`config.mk`:
```
export PLATFORM = ihp-sg13g2
export DESIGN_NAME = yuv_2xy_decimator_flat
export DESIGN_NICKNAME = d
export VERILOG_FILES = /design/src/rtl/yuv_2xy_decimator_if.sv /design/src/rtl/yuv_2xy_decimator.sv /design/src/flat_wrapper.sv
export SDC_FILE = /design/constraint.sdc
export NUM_CORES = 1
export LEC_CHECK = 0
export BUFFER_PORTS_ARGS = -buffer_cell sg13g2_buf_1
export CORE_ASPECT_RATIO = 0.9
export CORE_MARGIN = 24
export CORE_UTILIZATION = 55
export DETAILED_ROUTE_END_ITERATION = 6
export HOLD_SLACK_MARGIN = 0.12
export PLACE_DENSITY = 0.87
export SYNTH_ARGS = -nofsm -noshare
export SYNTH_HDL_FRONTEND = slang
export SYNTH_SLANG_ARGS = --single-unit
```
`constraint.sdc`:
```
create_clock -name clk_in -period 1.3 [get_ports clk_in]
set_input_delay 0 -clock clk_in [delete_from_list [all_inputs] [get_ports clk_in]]
set_output_delay 0 -clock clk_in [all_outputs]
set_load 0.03 [all_outputs]
```
`src/rtl/yuv_2xy_decimator_if.sv`:
```
// rtl/yuv_2xy_decimator_if.sv - stream bundle for the 2x2 YUV decimator
//
// Groups the 4-ppc input stream (rdata/rvalid/rreadsy/ruser/rlast) and the
// 1-ppc output stream (tdata/tvalid/treadsy/tuser/tlast).
//   master : the side that sources input beats and sinks output pixels
//   slave  : the decimator itself
// Pixels are {Y,U,V} with Y in the most significant component; input pixel k
// occupies rdata[k*3*data_width +: 3*data_width], pixel 0 leftmost.

interface yuv_2xy_decimator_if #(
    parameter int data_width        = 8,
    parameter int in_pix_per_clock  = 4,
    parameter int out_pix_per_clock = 1
);
    logic [in_pix_per_clock*3*data_width-1:0]  rdata;
    logic                                      rvalid;
    logic                                      rreadsy;
    logic                                      ruser;
    logic                                      rlast;
    logic [out_pix_per_clock*3*data_width-1:0] tdata;
    logic                                      tvalid;
    logic                                      treadsy;
    logic                                      tuser;
    logic                                      tlast;

    modport master (
        output rdata, rvalid, ruser, rlast, treadsy,
        input  rreadsy, tdata, tvalid, tuser, tlast
    );

    modport slave (
        input  rdata, rvalid, ruser, rlast, treadsy,
        output rreadsy, tdata, tvalid, tuser, tlast
    );
endinterface

```
`src/rtl/yuv_2xy_decimator.sv`:
```
// rtl/yuv_2xy_decimator.sv - 2:1 horizontal x 2:1 vertical YUV 4:4:4 downscaler
//
// Takes 4 pixels/beat, averages horizontal pairs into two output pixels and
// emits them one per clock. Vertically, even lines are kept and odd lines
// dropped, unless YUV_DECIM_BOX_FILTER_EN is defined, in which case even lines
// are stored as pair sums and averaged with the following odd line (2x2 box).
//
// Ports:
//   clk_in  - clock
//   reset   - synchronous active-low reset
//   bus     - yuv_2xy_decimator_if.slave: rdata/rvalid/rreadsy/ruser/rlast in,
//             tdata/tvalid/treadsy/tuser/tlast out
//
// Optional build macro: YUV_DECIM_BOX_FILTER_EN (2x2 box average).

module yuv_2xy_decimator #(
    parameter int data_width        = 8,
    parameter int in_pix_per_clock  = 4,
    parameter int out_pix_per_clock = 1,
    parameter int max_line_beats    = 480
) (
    input  logic                 clk_in,
    input  logic                 reset,
    yuv_2xy_decimator_if.slave   bus
);
    localparam int PIX_W = 3 * data_width;
    localparam int IN_W  = in_pix_per_clock * PIX_W;
    localparam int OUT_W = out_pix_per_clock * PIX_W;
    localparam int CNT_W = (max_line_beats > 1) ? $clog2(max_line_beats) : 1;

    typedef enum logic [1:0] {
        S_EMPTY,
        S_PIX0,
        S_PIX1
    } state_t;

    state_t             state_q, state_d;
    logic [PIX_W-1:0]   o0_q, o1_q;
    logic               first_q;
    logic               last_q;
    logic               parity_q;
    logic [CNT_W-1:0]   cnt_q;
    logic               sof_pend_q;

    logic [IN_W-1:0]    beat;
    logic [PIX_W-1:0]   p0, p1, p2, p3;
    logic [PIX_W-1:0]   new_o0, new_o1;
    logic               parity_eff;
    logic [CNT_W-1:0]   cnt_eff;
    logic               kept;
    logic               take;
    logic               rreadsy_c;
    logic               accept;
    logic               load;
    logic [OUT_W-1:0]   tdata_c;

    assign beat = bus.rdata;
    assign p0   = beat[0*PIX_W +: PIX_W];
    assign p1   = beat[1*PIX_W +: PIX_W];
    assign p2   = beat[2*PIX_W +: PIX_W];
    assign p3   = beat[3*PIX_W +: PIX_W];

    // ruser resynchronises: the beat carrying it is treated as the first beat
    // of an even line regardless of where the line was.
    assign parity_eff = bus.ruser ? 1'b0 : parity_q;
    assign cnt_eff    = bus.ruser ? '0 : cnt_q;

`ifdef YUV_DECIM_BOX_FILTER_EN
    localparam int SUM_W = 3 * (data_width + 1);

    logic [2*SUM_W-1:0] line_buf [max_line_beats];
    logic [2*SUM_W-1:0] buf_rd;

    function automatic logic [SUM_W-1:0] h_sum(input logic [PIX_W-1:0] a,
                                               input logic [PIX_W-1:0] b);
        h_sum = '0;
        for (int c = 0; c < 3; c++) begin
            h_sum[c*(data_width+1) +: data_width+1] =
                {1'b0, a[c*data_width +: data_width]} +
                {1'b0, b[c*data_width +: data_width]};
        end
    endfunction

    function automatic logic [PIX_W-1:0] v_avg(input logic [SUM_W-1:0] e,
                                               input logic [SUM_W-1:0] o);
        logic [data_width+1:0] s;
        v_avg = '0;
        for (int c = 0; c < 3; c++) begin
            s = {1'b0, e[c*(data_width+1) +: data_width+1]} +
                {1'b0, o[c*(data_width+1) +: data_width+1]} +
                (data_width+2)'(2);
            v_avg[c*data_width +: data_width] = s[data_width+1:2];
        end
    endfunction

    // Odd lines carry output; even lines only fill the line buffer.
    assign kept   = parity_eff;
    assign buf_rd = line_buf[cnt_eff];
    assign new_o0 = v_avg(buf_rd[SUM_W-1:0],       h_sum(p0, p1));
    assign new_o1 = v_avg(buf_rd[2*SUM_W-1:SUM_W], h_sum(p2, p3));

    always_ff @(posedge clk_in) begin
        if (accept && !kept) begin
            line_buf[cnt_eff] <= {h_sum(p2, p3), h_sum(p0, p1)};
        end
    end
`else
    function automatic logic [PIX_W-1:0] h_avg(input logic [PIX_W-1:0] a,
                                               input logic [PIX_W-1:0] b);
        logic [data_width:0] s;
        h_avg = '0;
        for (int c = 0; c < 3; c++) begin
            s = {1'b0, a[c*data_width +: data_width]} +
                {1'b0, b[c*data_width +: data_width]} +
                (data_width+1)'(1);
            h_avg[c*data_width +: data_width] = s[data_width:1];
        end
    endfunction

    assign kept   = !parity_eff;
    assign new_o0 = h_avg(p0, p1);
    assign new_o1 = h_avg(p2, p3);
`endif

    // A kept beat can enter only when the output pair registers are free or
    // are being vacated this cycle; a dropped beat never needs them.
    assign take      = (state_q == S_EMPTY) || (state_q == S_PIX1 && bus.treadsy);
    assign rreadsy_c = kept ? take : 1'b1;
    assign accept    = bus.rvalid && rreadsy_c;
    assign load      = accept && kept;

    always_comb begin
        state_d = state_q;
        case (state_q)
            S_EMPTY: if (load)        state_d = S_PIX0;
            S_PIX0:  if (bus.treadsy) state_d = S_PIX1;
            S_PIX1:  if (bus.treadsy) state_d = load ? S_PIX0 : S_EMPTY;
            default:                  state_d = S_EMPTY;
        endcase
    end

    always_comb begin
        tdata_c = '0;
        case (state_q)
            S_PIX0:  tdata_c = OUT_W'(o0_q);
            S_PIX1:  tdata_c = OUT_W'(o1_q);
            default: tdata_c = '0;
        endcase
    end

    assign bus.rreadsy = rreadsy_c;
    assign bus.tvalid  = (state_q != S_EMPTY);
    assign bus.tdata   = tdata_c;
    assign bus.tuser   = (state_q == S_PIX0) && first_q;
    assign bus.tlast   = (state_q == S_PIX1) && last_q;

    always_ff @(posedge clk_in) begin
        if (!reset) begin
            state_q    <= S_EMPTY;
            o0_q       <= '0;
            o1_q       <= '0;
            first_q    <= 1'b0;
            last_q     <= 1'b0;
            parity_q   <= 1'b0;
            cnt_q      <= '0;
            sof_pend_q <= 1'b0;
        end else begin
            state_q <= state_d;
            if (load) begin
                o0_q    <= new_o0;
                o1_q    <= new_o1;
                first_q <= bus.ruser || sof_pend_q;
                last_q  <= bus.rlast;
            end
            if (accept) begin
                parity_q <= bus.rlast ? !parity_eff : parity_eff;
                if (bus.rlast || cnt_eff == CNT_W'(max_line_beats - 1)) begin
                    cnt_q <= '0;
                end else begin
                    cnt_q <= cnt_eff + CNT_W'(1);
                end
                // Start-of-frame seen on a beat that produced no output is
                // carried to the first kept beat.
                if (load) begin
                    sof_pend_q <= 1'b0;
                end else if (bus.ruser) begin
                    sof_pend_q <= 1'b1;
                end
            end
        end
    end
endmodule

```
`src/flat_wrapper.sv`:
```
// flat-port wrapper written by rule: the top's interface ports become plain ports
module yuv_2xy_decimator_flat 
#(
    parameter int data_width        = 8,
    parameter int in_pix_per_clock  = 4,
    parameter int out_pix_per_clock = 1,
    parameter int max_line_beats    = 480
)
  (clk_in, reset, bus_rdata, bus_rvalid, bus_ruser, bus_rlast, bus_treadsy, bus_rreadsy, bus_tdata, bus_tvalid, bus_tuser, bus_tlast);
  yuv_2xy_decimator_if #(.data_width(data_width), .in_pix_per_clock(in_pix_per_clock), .out_pix_per_clock(out_pix_per_clock)) bus_i ();
  input  logic clk_in;
  input  logic reset;
  input wire logic [$bits(bus_i.rdata)-1:0] bus_rdata;
  input wire logic [$bits(bus_i.rvalid)-1:0] bus_rvalid;
  input wire logic [$bits(bus_i.ruser)-1:0] bus_ruser;
  input wire logic [$bits(bus_i.rlast)-1:0] bus_rlast;
  input wire logic [$bits(bus_i.treadsy)-1:0] bus_treadsy;
  output wire logic [$bits(bus_i.rreadsy)-1:0] bus_rreadsy;
  output wire logic [$bits(bus_i.tdata)-1:0] bus_tdata;
  output wire logic [$bits(bus_i.tvalid)-1:0] bus_tvalid;
  output wire logic [$bits(bus_i.tuser)-1:0] bus_tuser;
  output wire logic [$bits(bus_i.tlast)-1:0] bus_tlast;
  assign bus_i.rdata = bus_rdata;
  assign bus_i.rvalid = bus_rvalid;
  assign bus_i.ruser = bus_ruser;
  assign bus_i.rlast = bus_rlast;
  assign bus_i.treadsy = bus_treadsy;
  assign bus_rreadsy = bus_i.rreadsy;
  assign bus_tdata = bus_i.tdata;
  assign bus_tvalid = bus_i.tvalid;
  assign bus_tuser = bus_i.tuser;
  assign bus_tlast = bus_i.tlast;
  yuv_2xy_decimator #(.data_width(data_width), .in_pix_per_clock(in_pix_per_clock), .out_pix_per_clock(out_pix_per_clock), .max_line_beats(max_line_beats)) u_core (.clk_in(clk_in), .reset(reset), .bus(bus_i));
endmodule
```
---- After elaboration in Yosys (flattened, before gate mapping) ----
Index checks and enable logic that the tools add are counted.
word-level totals
  flip-flop bits (word level) ............. 54
  input bits .............................. 102
  output and inout bits ................... 28
  logic and storage cells ................. 48
operators by class
  $add $sub $neg .......................... 12
  equality and inequality tests ........... 5
  muxes and demuxes ....................... 11
  reductions and logical operators ........ 13
operators with widths
  kind                                                              count
  8-bit by 8-bit adder with 9-bit output                            6
  9-bit by 1-bit adder with 9-bit output (second input constant)    6
  24-bit case mux with 2 select lines                               1
  1-bit two-way mux                                                 6
  2-bit two-way mux                                                 3
  2-bit case mux with 3 select lines                                1
  1-bit logical AND                                                 5
  2-bit != test (second input constant)                             2
  2-bit nonzero test                                                2
  3-bit AND reduction                                               1
  2-bit by 1-bit == test with 1-bit output (second input constant)  1
  2-bit == test (second input constant)                             1
  2-bit logical NOT                                                 1
  1-bit logical OR                                                  2
  2-bit by 1-bit != test with 1-bit output (second input constant)  1
  2-bit AND reduction                                               1
  1-bit logical NOT                                                 1

---- Logic depth before layout (Yosys ltp) ----
Gate-level depths: netlist of the first run.
  depth in word-level cells ............... 9
  depth in mapped cells ................... 8
  gate-level depth less buffers ........... 7

---- Worst setup path after synthesis of the first run ----
No wires, ideal clock.
  kind .................................... register -> register
  from .................................... reg u_core.state_q[0]
  to ...................................... reg u_core.o0_q[20]
  arrival time ............................ 996 ps
  data required time ...................... 1180 ps
  slack ................................... 184 ps
  stages on the path, launching flop included .. 8
  buffers on the path ..................... 3
  clock period less this slack ............ 1116 ps
  cell sequence ........................... dfrbpq_1 > buf_1 > nand3b_1 > nand2b_1 > buf_1 > buf_1 > or4_1 > nand3_1
between the ends
  cells in the longest elaborated chain, start to end .. 6
ends and longest elaborated chain
  what                      RTL line                  text
  start: declaration        yuv_2xy_decimator.sv:37   state_t state_q, state_d;
  start signal: assignment  yuv_2xy_decimator.sv:168  state_q <= state_d;
  2-bit == test             yuv_2xy_decimator.sv:127  assign take = (state_q == S_EMPTY) || (state_q == S_PIX1 && bus.treadsy);
  1-bit logical AND         yuv_2xy_decimator.sv:127
  1-bit logical OR (*)      yuv_2xy_decimator.sv:127
  1-bit two-way mux (*)     yuv_2xy_decimator.sv:128  assign rreadsy_c = kept ? take : 1'b1;
  1-bit logical AND (*)     yuv_2xy_decimator.sv:129  assign accept = bus.rvalid && rreadsy_c;
  1-bit logical AND (*)     yuv_2xy_decimator.sv:130  assign load = accept && kept;
  end signal: assignment    yuv_2xy_decimator.sv:170  o0_q <= new_o0;
  end: declaration          yuv_2xy_decimator.sv:38   logic [PIX_W-1:0] o0_q, o1_q;
Every way passes the cells marked *; elsewhere a longest branch is shown, timed or not.
A chain may end at the register's enable or synchronous reset.

---- Worst setup path after layout of the first run ----
  from .................................... in bus_treadsy
  to ...................................... reg u_core.o1_q[22]
between the ends
  cells in the longest elaborated chain, start to end .. 5
ends and longest elaborated chain
  what                    RTL line                  text
  start: declaration      flat_wrapper.sv:17        input wire logic [$bits(bus_i.treadsy)-1:0] bus_treadsy;
  1-bit logical AND       yuv_2xy_decimator.sv:127
  1-bit logical OR        yuv_2xy_decimator.sv:127
  1-bit two-way mux       yuv_2xy_decimator.sv:128
  1-bit logical AND       yuv_2xy_decimator.sv:129
  1-bit logical AND       yuv_2xy_decimator.sv:130
  end signal: assignment  yuv_2xy_decimator.sv:171  o1_q <= new_o1;
  end: declaration        yuv_2xy_decimator.sv:38
No other way between the ends.

==> results of run 1 <==
[per-stage QoR]
stage	cells	area, sq um	setup TNS [ps]	setup slack [ps]	utilization
6_report	845	10300	0	66.3	0.753
2_1_floorplan	633	8080	0	184	-
3_5_place_dp	770	9070	0	41.4	0.666
5_1_grt	845	10300	-5.13	-5.13	0.753
3_3_place_gp	770	9070	0	123	0.666
4_1_cts	838	10100	0	10.2	0.745
[worst reg2reg max path, stage by stage, from the launching register on]
cell,delay (ps)
dfrbpq_2,210
nand2b_1,70
nand3b_1,170
nand2b_2,180
buf_4,110
nor3_1,140
a21oi_1,60
nor2_1,70
a21o_1,80
[power groups by stage]
stage / combinational, mW / sequential (mW) / clock, mW
floorplan: 0.633 / 2.52 / 0
CTS: 1.05 / 2.51 / 0.628
global route: 1.21 / 2.52 / 0.688
global placement: 0.882 / 2.54 / 0
finish: 1.10 / 2.51 / 0.615
detailed placement: 0.925 / 2.54 / 0
[state kept, by name, indices dropped and copies added (netlist names)]
signal	count
u_core.o0_q	24
u_core.parity_q	1
u_core.state_q	2
u_core.last_q	1
u_core.sof_pend_q	1
u_core.o1_q	24
u_core.first_q	1
[Yosys cell counts]
cell / number / area (sq um)
nand2_2: 1 / 10.9
nand3b_1: 2 / 25.4
and2_1: 7 / 63.5
mux2_1: 1 / 18.1
nand2b_1: 7 / 63.5
inv_2: 2 / 14.5
a21oi_1: 54 / 490
and3_1: 6 / 76.2
nor3_2: 3 / 49.0
inv_1: 44 / 240
nand4_1: 4 / 43.5
a221oi_1: 12 / 174
buf_1: 23 / 167
dlygate4sd2_1: 1 / 14.5
buf_2: 8 / 72.6
buf_4: 3 / 43.5
nor2_1: 66 / 479
nor3_1: 24 / 218
a21o_1: 15 / 191
nand2_1: 54 / 392
nor2_2: 2 / 21.8
nor2b_1: 6 / 54.4
tiehi: 1 / 7.26
xor2_1: 22 / 319
or4_1: 2 / 29.0
dfrbpq_1: 54 / 2650
a22oi_1: 27 / 293
o21ai_1: 51 / 463
nand3_1: 16 / 145
xnor2_1: 56 / 813
or2_1: 6 / 54.4
[what timing repair did]
action,in CTS,in global routing
setup endpoints to repair,22,50
pin swaps,0,6
resized for setup,2,14
setup buffers,0,9
hold buffers,57,0
endpoints found under the hold margin,30,0
[final cells by class]
class | count | area share
multi-input cells | 444 | 0.440
tie cells | 54 | 0.0382
inverters | 46 | 0.0248
clock inverters | 2 | 0.00106
flip-flops and latches | 54 | 0.258
repair buffers | 236 | 0.225
clock buffers | 9 | 0.0127
[per-layer routing]
metal | vias to the layer above | share of wire
Metal1 | 2476 | -
Metal2 | 2246 | 0.54
Metal3 | 267 | 0.38
Metal4 | 2 | 0.076
Metal5 | - | 0.00030
[cells by family (layout without fill, tap and decap cells)]
group,count (synthesis),in the layout,share of synthesized area
AO/OA/AOI/OAI,159,159,0.209
XOR/XNOR,78,78,0.147
buffers and inverters,81,293,0.0717
flip-flops,54,54,0.344
multiplexers,1,1,0.00236
other,1,54,0.000944
AND/OR/NAND/NOR,206,206,0.224
[final timing paths]
path	startpoint	to	slack [ps]	cells past startpoint
hold / removal	bus_rdata[85]	u_core.o1_q[12]$_SDFFE_PN0P_	130	5
hold reg to reg	u_core.o1_q[11]$_SDFFE_PN0P_	u_core.o1_q[11]$_SDFFE_PN0P_	290	2
setup / recovery	bus_treadsy	u_core.o1_q[22]$_SDFFE_PN0P_	70	10
setup reg to reg	u_core.state_q[1]$_SDFFE_PN0P_	u_core.o1_q[22]$_SDFFE_PN0P_	90	8
==> run_results.csv, run 1 <==
group,metric,value,unit
outcome,run_status,"finished clean",
cts,htree_num_levels,3,
sta,timing.final.max_slew_violations,0,
routing,post-route-drc-count,0,
place,routabilityCongestion,0.542,
critical_path,worstPathRequired,1420,ps
run,cap_viol_max_count,0,
global_routing,number_of_global_route_vias_before_repair,4804,
sta,timing.final.crit_period,1230,ps
global_routing,grt_util_metal3,0.126,
critical_path,cp_num_buf_inv,3,
sta,max_slew_margin,0.874,
power,power.combinational.fraction,0.260,
synth,syn_area_per_cell,13.3,sq um
routing,detail_route.wirelength.metal2,10900,um
global_routing,global_route_metal4_utilization,0.00750,
global_routing,grt_antenna_before_repair,0,
critical_path,end_kind,"register",
routing,number_of_violations_reported_at_the_end_of_detailed_routing_iteration_0,462,
synth,warning_count_from_the_yosys_run,1,
power,leakage,281,nW
global_routing,first_pass_grt_wire_length,30800,um
floorplanning,n_tap_cell,0,
critical_path,worst_path_arrival_time,1350,ps
sta,hold_viol_final,0,
final_layout,area_growth_syn_to_layout,33.4,%
routing,routed-wl-metal4,1540,um
cts,cts_tree,"done",
routing,totalWireLength,20100,um
synth,synth_sequential_area_ratio,0.344,
synth,synth_cells,580,
critical_path,critical_path.slowest_cell,"dlygate4sd3_1",
routing,drt_first_pass_iters,5,
routing,routed-via-count,4991,
power,power-per-cell-area,412,mW/mm^2
final_layout,layout.cells.most_common,"buf_1",
sta,final.setup_skew,5.18,ps
cts,clk_transition_reported_paths,50,ps
final_layout,fillerInstances,612,
global_routing,groute.layer.metal2.usage,0.261,
global_routing,grt.overflow.total,0,
critical_path,path_class,"in2reg",
sta,number_of_max_fanout_violations_in_the_final_report,0,
place,i_o_buffers,129,
power,swShare,0.240,
power,cell_internal_pwr,3.21,mW
cts,cts-buffers-inserted,9,
power,vdd.ir_drop.worst,14800,uV
routing,via_density,5.91,
cts,maximum_buffer_depth_of_the_clock_tree,2,
synth,synth.distinct_cells,31,
critical_path,crit_path_cell_trace,"buf_1, dlygate4sd3_1, nand2b_1, nand3b_1, nand2b_2, buf_4, nor3_1, a21oi_1, nor2_1, a21o_1",
floorplanning,die_width,173,um
sta,maxClockFrequency,811,MHz
critical_path,timing.critical_path.max_delay_family,"simple AND/OR/NAND/NOR gates",
final_layout,final-seq-area,0.00265,sq mm
synth,synth_area,0.00769,sq mm
floorplanning,coreArea,0.0136,sq mm
critical_path,worst_setup_path_start_kind,"input pin",
cts,cts.sinks,54,
final_layout,antennaDiodeCount,0,
final_layout,layout.nets,947,
sta,setup_viol,0,
final_layout,share_of_layout_cells_above_drive_strength_1,0.0485,
sta,worst-slew-pin-transition,317,ps
floorplanning,die_area,0.0277,sq mm
place,detailed_place_hpwl,15300,um
routing,wl_metal3,7660,um
power,p_sw,1.02,mW
power,p_total,4.22,mW
sta,period_share,0.949,
floorplanning,die_height,160,um
critical_path,critical-path-max-stage-delay,380,ps
critical_path,crit_path_max_fanout,8,
power,clock_power_share,0.146,
routing,routed_antenna_nets,0,
final_layout,most-common-layout-cells,"buf_1 (162), nor2_1 (65), dlygate4sd3_1 (57)",
routing,avgRoutedWirePerCell,23.7,um
cts,ctsRootBufferMaster,"buf_4",
cts,clock_latency,230,ps
global_routing,track_usage,0.0950,
power,power.sequential.fraction,0.595,
floorplanning,core.rowCount,29,
floorplanning,initial_core_util,0.564,
global_routing,grt_max_degree,9,
sta,final.hold.worst_slack,127,ps
synth,ff_latch_count_synth,54,
floorplanning,num_io_pins,130,
global_routing,gr-max-usage-layer,"Metal2",
final_layout,area_occupied_by_multi_input_gates,0.00451,sq mm
hold_path,hp-class,"in2reg",
Note: power is estimated with default switching activity, not from simulation.
==> inputs of run 2 (changes only) <==
--- a/config.mk
+++ b/config.mk
@@ -7,8 +7,9 @@
 export LEC_CHECK = 0
 export BUFFER_PORTS_ARGS = -buffer_cell sg13g2_buf_1
 export CORE_ASPECT_RATIO = 0.9
-export CORE_MARGIN = 24
+export CORE_MARGIN = 20
 export CORE_UTILIZATION = 55
+export CTS_BUF_LIST = sg13g2_buf_8
 export DETAILED_ROUTE_END_ITERATION = 6
 export HOLD_SLACK_MARGIN = 0.12
 export PLACE_DENSITY = 0.87
==> run_results.csv, run 2 (synthesis gave the netlist of run 1 again) <==
group,metric,value,unit
power,clock_power_share,0.207,
sta,final.setup_skew,3.41,ps
floorplanning,coreArea,0.0132,sq mm
place,placement.setup.worst_slack,2.68,ps
final_layout,fillerInstances,634,
final_layout,share_of_layout_cells_above_drive_strength_1,0.0449,
sta,hold_viol_final,0,
critical_path,worstPathRequired,1340,ps
global_routing,grt_max_degree,9,
sta,timing.final.ws_setup,78.4,ps
cts,clock_latency,180,ps
place,placed_cells,769,
cts,cts-buffers-inserted,9,
sta,timing.final.crit_period,1220,ps
cts,ctsRootBufferMaster,"buf_8",
cts,htree_num_levels,3,
routing,routed_antenna_nets,0,
floorplanning,die_area,0.0251,sq mm
sta,max_slew_margin,0.867,
power,power.combinational.fraction,0.225,
floorplanning,die_height,152,um
critical_path,path_class,"reg2reg",
power,power.sequential.fraction,0.568,
cts,cts_tree,"done",
routing,drt_first_pass_iters,5,
power,vdd.ir_drop.worst,10400,uV
final_layout,antennaDiodeCount,0,
floorplanning,core.rowCount,28,
power,power-per-cell-area,460,mW/mm^2
power,p_sw,1.04,mW
routing,totalWireLength,18500,um
cts,clk_transition_reported_paths,30,ps
sta,final.hold.worst_slack,137,ps
cts,cts.sinks,54,
final_layout,most-common-layout-cells,"buf_1 (161), nor2_1 (65), xnor2_1 (56)",
power,leakage,273,nW
global_routing,track_usage,0.0970,
floorplanning,initial_core_util,0.585,
floorplanning,num_io_pins,130,
sta,setup_total_negative_slack,0,ps
routing,post-route-drc-count,0,
hold_path,worst_hold_startpoint,"bus_ruser",
run,cap_viol_max_count,0,
place,routabilityCongestion,0.563,
global_routing,first_pass_grt_wire_length,28600,um
sta,unrepaired_setup_endpoints_after_global_routing,"false",
sta,worst-slew-pin-transition,332,ps
critical_path,worst_path_arrival_time,1270,ps
floorplanning,die_width,165,um
sta,timing.final.max_slew_violations,0,
final_layout,layout.cells.most_common,"buf_1",
final_layout,area_growth_syn_to_layout,25.2,%
outcome,run_status,"finished clean",
hold_path,hp-class,"in2reg",
place,detailed_place_hpwl,15500,um
power,cell_internal_pwr,3.39,mW
critical_path,worstSetupStartpoint,"u_core.state_q[1]$_SDFFE_PN0P_",
global_routing,number_of_global_route_vias_before_repair,4514,
final_layout,number_of_standard_cells_in_the_layout_taps_in_and_fillers_out,802,
routing,avgRoutedWirePerCell,23.0,um
final_layout,area_occupied_by_multi_input_gates,0.00450,sq mm
final_layout,final-seq-area,0.00265,sq mm
sta,number_of_max_fanout_violations_in_the_final_report,0,
critical_path,crit_path_max_fanout,6,
routing,via_density,5.82,
critical_path,end_kind,"register",
critical_path,worst_setup_path_start_kind,"register",
power,swShare,0.235,
cts,maximum_buffer_depth_of_the_clock_tree,2,
sta,setup_viol,0,
routing,number_of_violations_reported_at_the_end_of_detailed_routing_iteration_0,384,
critical_path,timing.rr.start,"u_core.state_q[1]$_SDFFE_PN0P_",
global_routing,grt.overflow.total,0,
sta,maxClockFrequency,819,MHz
final_layout,layout.nets,904,
sta,period_share,0.940,
final_layout,largestRegisters,"u_core.o0_q (24), u_core.o1_q (24), u_core.state_q (2)",
routing,routed-via-count,4667,
global_routing,grt_antenna_before_repair,0,
critical_path,ff2ff_setup_slack,80,ps
final_layout,post-route-util,0.732,
place,i_o_buffers,129,
floorplanning,n_tap_cell,0,
==> run 2: worst paths after layout <==
kind	end	cells past startpoint
hold / removal	u_core.first_q$_SDFFE_PN0P_	3
setup / recovery	u_core.o1_q[14]$_SDFFE_PN0P_	8
setup reg to reg	u_core.o1_q[14]$_SDFFE_PN0P_	8
hold reg to reg	u_core.o1_q[11]$_SDFFE_PN0P_	2
==> run 2: per-layer routing <==
| layer | global-route usage | vias to the layer above | wire length (um) |
|---|---|---|---|
| Metal3 | 0.141 | 182 | 7570 |
| Metal1 | - | 2397 | - |
| Metal5 | 0 | - | 5 |
| Metal2 | 0.259 | 2086 | 9960 |
| Metal4 | 0 | 2 | 939 |
==> run 2: layout make-up <==
| cell class | count | area share |
|---|---|---|
| timing repair buffer | 193 | 0.168 |
| tie | 54 | 0.0407 |
| clock inverter | 2 | 0.00113 |
| sequential | 54 | 0.275 |
| clock buffer | 9 | 0.0220 |
| multi-input combinational | 444 | 0.467 |
| inverter | 46 | 0.0264 |
==> run 2: power by group through the flow <==
stage / Clock, mW / Combinational [mW] / Sequential, mW
floorplan: 0 / 0.633 / 2.52
global placement: 0 / 0.890 / 2.53
detailed placement: 0 / 0.938 / 2.54
CTS: 0.933 / 0.973 / 2.52
global route: 0.996 / 1.10 / 2.53
finish: 0.916 / 0.999 / 2.52
==> run 2: worst max-delay path, stage by stage, from the launching register on <==
cell and delay (ps):
dfrbpq_1 200, nand2b_1 80, nand3b_1 150, nor2_2 90, buf_2 120, nand2_2 110
buf_2 130, a21o_1 110, o21ai_1 90
==> run 2: metrics by stage <==
stage	instance area (sq um)	total power [mW]
2_1_floorplan	8080	3.15
5_1_grt	9630	4.62
4_1_cts	9570	4.42
3_3_place_gp	9070	3.42
6_report	9630	4.43
3_5_place_dp	9070	3.48
==> run 2: repair_timing <==
item	4_1_cts	5_1_grt
pin swaps	1	1
setup buffers	1	5
resized for setup	1	8
gates cloned	0	0
endpoints found under the hold margin	12	0
hold buffers	16	0
endpoints found under the setup margin	13	28
==> inputs of run 3 (changes only) <==
--- a/config.mk
+++ b/config.mk
@@ -7,11 +7,10 @@
 export LEC_CHECK = 0
 export BUFFER_PORTS_ARGS = -buffer_cell sg13g2_buf_1
 export CORE_ASPECT_RATIO = 0.9
-export CORE_MARGIN = 20
+export CORE_MARGIN = 24
 export CORE_UTILIZATION = 55
 export CTS_BUF_LIST = sg13g2_buf_8
 export DETAILED_ROUTE_END_ITERATION = 6
-export HOLD_SLACK_MARGIN = 0.12
 export PLACE_DENSITY = 0.87
 export SYNTH_ARGS = -nofsm -noshare
 export SYNTH_HDL_FRONTEND = slang
==> run_results.csv, run 3 (synthesis gave the netlist of run 1 again) <==
group,metric,value,unit
critical_path,reg2reg_depth,8,
final_layout,largestRegisters,"u_core.o0_q (24), u_core.o1_q (24), u_core.state_q (2)",
critical_path,worstSetupPathDepth,8,
cts,clock_latency,170,ps
critical_path,timing.rr.start,"u_core.state_q[1]$_SDFFE_PN0P_",
outcome,run_status,"finished clean",
final_layout,share_of_layout_cells_above_drive_strength_1,0.0448,
routing,routed-via-count,4504,
final_layout,post-route-util,0.685,
final_layout,number_of_standard_cells_in_the_layout_taps_in_and_fillers_out,782,
global_routing,first_pass_grt_wire_length,27900,um
floorplanning,core.rowCount,29,
critical_path,timing.critical_path.max_delay_family,"simple AND/OR/NAND/NOR gates",
final_layout,layout.cells.most_common,"buf_1",
global_routing,grt_max_degree,9,
critical_path,path_class,"reg2reg",
critical_path,cp_num_buf_inv,1,
sta,timing.final.ws_setup,106,ps
critical_path,critical-path-max-stage-delay,210,ps
sta,number_of_max_fanout_violations_in_the_final_report,0,
routing,drt_first_pass_iters,5,
routing,detail_route.wirelength.metal2,9530,um
sta,timing.final.max_slew_violations,0,
floorplanning,die_height,160,um
sta,timing.final.crit_period,1190,ps
critical_path,crit_path_cell_trace,"nand2b_1, nand3b_1, nand2b_2, buf_2, nor3_1, a21oi_1, nor2_1, a21o_1",
sta,max_slew_margin,0.880,
routing,number_of_violations_reported_at_the_end_of_detailed_routing_iteration_0,393,
floorplanning,initial_core_util,0.564,
run,cap_viol_max_count,0,
critical_path,worst_path_arrival_time,1250,ps
routing,routed_antenna_nets,0,
routing,via_density,5.76,
cts,ctsRootBufferMaster,"buf_8",
cts,cts_tree,"done",
routing,post-route-drc-count,0,
routing,routed-wl-metal4,1170,um
power,vdd.ir_drop.worst,12500,uV
sta,period_share,0.918,
routing,avgRoutedWirePerCell,22.8,um
cts,htree_num_levels,3,
place,placement.setup.worst_slack,41.4,ps
floorplanning,n_tap_cell,0,
global_routing,grt.overflow.total,0,
place,routabilityCongestion,0.542,
floorplanning,coreArea,0.0136,sq mm
place,placed_cells,770,
routing,totalWireLength,17800,um
global_routing,track_usage,0.0857,
global_routing,number_of_global_route_vias_before_repair,4435,
cts,cts-hold-fix-buffers,0,
critical_path,crit_path_max_fanout,7,
routing,wl_metal3,7130,um
power,leakage,315,nW
place,i_o_buffers,129,
sta,setup_viol,0,
global_routing,grt_antenna_before_repair,0,
cts,maximum_buffer_depth_of_the_clock_tree,2,
critical_path,end_kind,"register",
sta,unrepaired_setup_endpoints_after_global_routing,"false",
cts,clk_transition_reported_paths,30,ps
sta,worst-slew-pin-transition,302,ps
floorplanning,num_io_pins,130,
sta,setup_total_negative_slack,0,ps
final_layout,area_growth_syn_to_layout,21.3,%
sta,hold_viol_final,0,
place,detailed_place_hpwl,15300,um
sta,final.setup_skew,2.73,ps
critical_path,worst_r2r_endpoint,"u_core.o0_q[6]$_SDFFE_PN0P_",
critical_path,worstSetupStartpoint,"u_core.state_q[1]$_SDFFE_PN0P_",
cts,cts-buffers-inserted,9,
critical_path,setup.worst_path.end,"u_core.o0_q[6]$_SDFFE_PN0P_",
floorplanning,die_width,173,um
cts,cts.sinks,54,
final_layout,antennaDiodeCount,0,
critical_path,critical_path.slowest_cell,"dfrbpq_1",
power,p_total,4.37,mW
critical_path,worstPathRequired,1360,ps
final_layout,most-common-layout-cells,"buf_1 (159), nor2_1 (65), xnor2_1 (56)",
critical_path,ff2ff_setup_slack,110,ps
sta,maxClockFrequency,838,MHz
final_layout,layout.nets,884,
critical_path,worst_setup_path_start_kind,"register",
power,power-per-cell-area,468,mW/mm^2
hold_path,hp-class,"in2reg",
floorplanning,die_area,0.0277,sq mm
==> run 3: changes by cell type in the layout (fill, tap and decap cells not counted) <==
cell           delta
nand2b_1          -1
buf_4             -4
buf_1             -2
dlygate4sd3_1    -16
buf_2             +1
buf_8             +1
nand2b_2          +1
==> run 3: worst min path at each step <==
stage / from / to / slack [ps] / cells after the start
final: bus_rlast / u_core.last_q$_SDFFE_PN0P_ / 50 / 3
after floorplan: bus_rlast / u_core.last_q$_SDFFE_PN0P_ / 110 / 2
after global placement: bus_rlast / u_core.last_q$_SDFFE_PN0P_ / 210 / 3
after CTS: bus_rlast / u_core.last_q$_SDFFE_PN0P_ / 40 / 3
after global routing: bus_rdata[71] / u_core.o1_q[23]$_SDFFE_PN0P_ / 50 / 3
after detailed placement: bus_rlast / u_core.last_q$_SDFFE_PN0P_ / 230 / 3
==> run 3: cell type report <==
type / instances / area [sq um]
clock buffer: 9 / 212
clock inverter: 2 / 10.9
fill: 691 / 4290
inverter: 46 / 254
multi-input combinational: 444 / 4500
sequential: 54 / 2650
tie: 54 / 392
timing repair buffer: 173 / 1320
==> run 3: routing by layer <==
metal   vias to the layer above  track usage  part of all wire
Metal2                     1963        0.230              0.53
Metal3                      191        0.120              0.40
Metal5                        -            0                 0
Metal1                     2350            -                 -
Metal4                        0      0.00415             0.065
==> run 3: repair_timing <==
action,CTS,global route
setup endpoints to repair,2,43
gates resized for setup,3,8
hold endpoints to repair,0,0
pin swaps,0,1
setup buffers,0,1
==> run 3: worst min-delay path, delay by kind of cell <==
family          cells  cell delay, ps
buf+inv             1              90
compound gates      1              50
simple gates        1              50
==> run 3: stage by stage <==
step / instance area [sq um] / hold WS, ps
after floorplan: 8080 / 106
final: 9330 / 49.0
after detailed placement: 9070 / 227
after CTS: 9300 / 44.6
after global placement: 9070 / 206
after global routing: 9330 / 48.0
==> run 3: power by group <==
part	internal, mW	switching (mW)
Sequential	2.46	0.0578
Combinational	0.383	0.561
Clock	0.514	0.392
Total	3.36	1.01
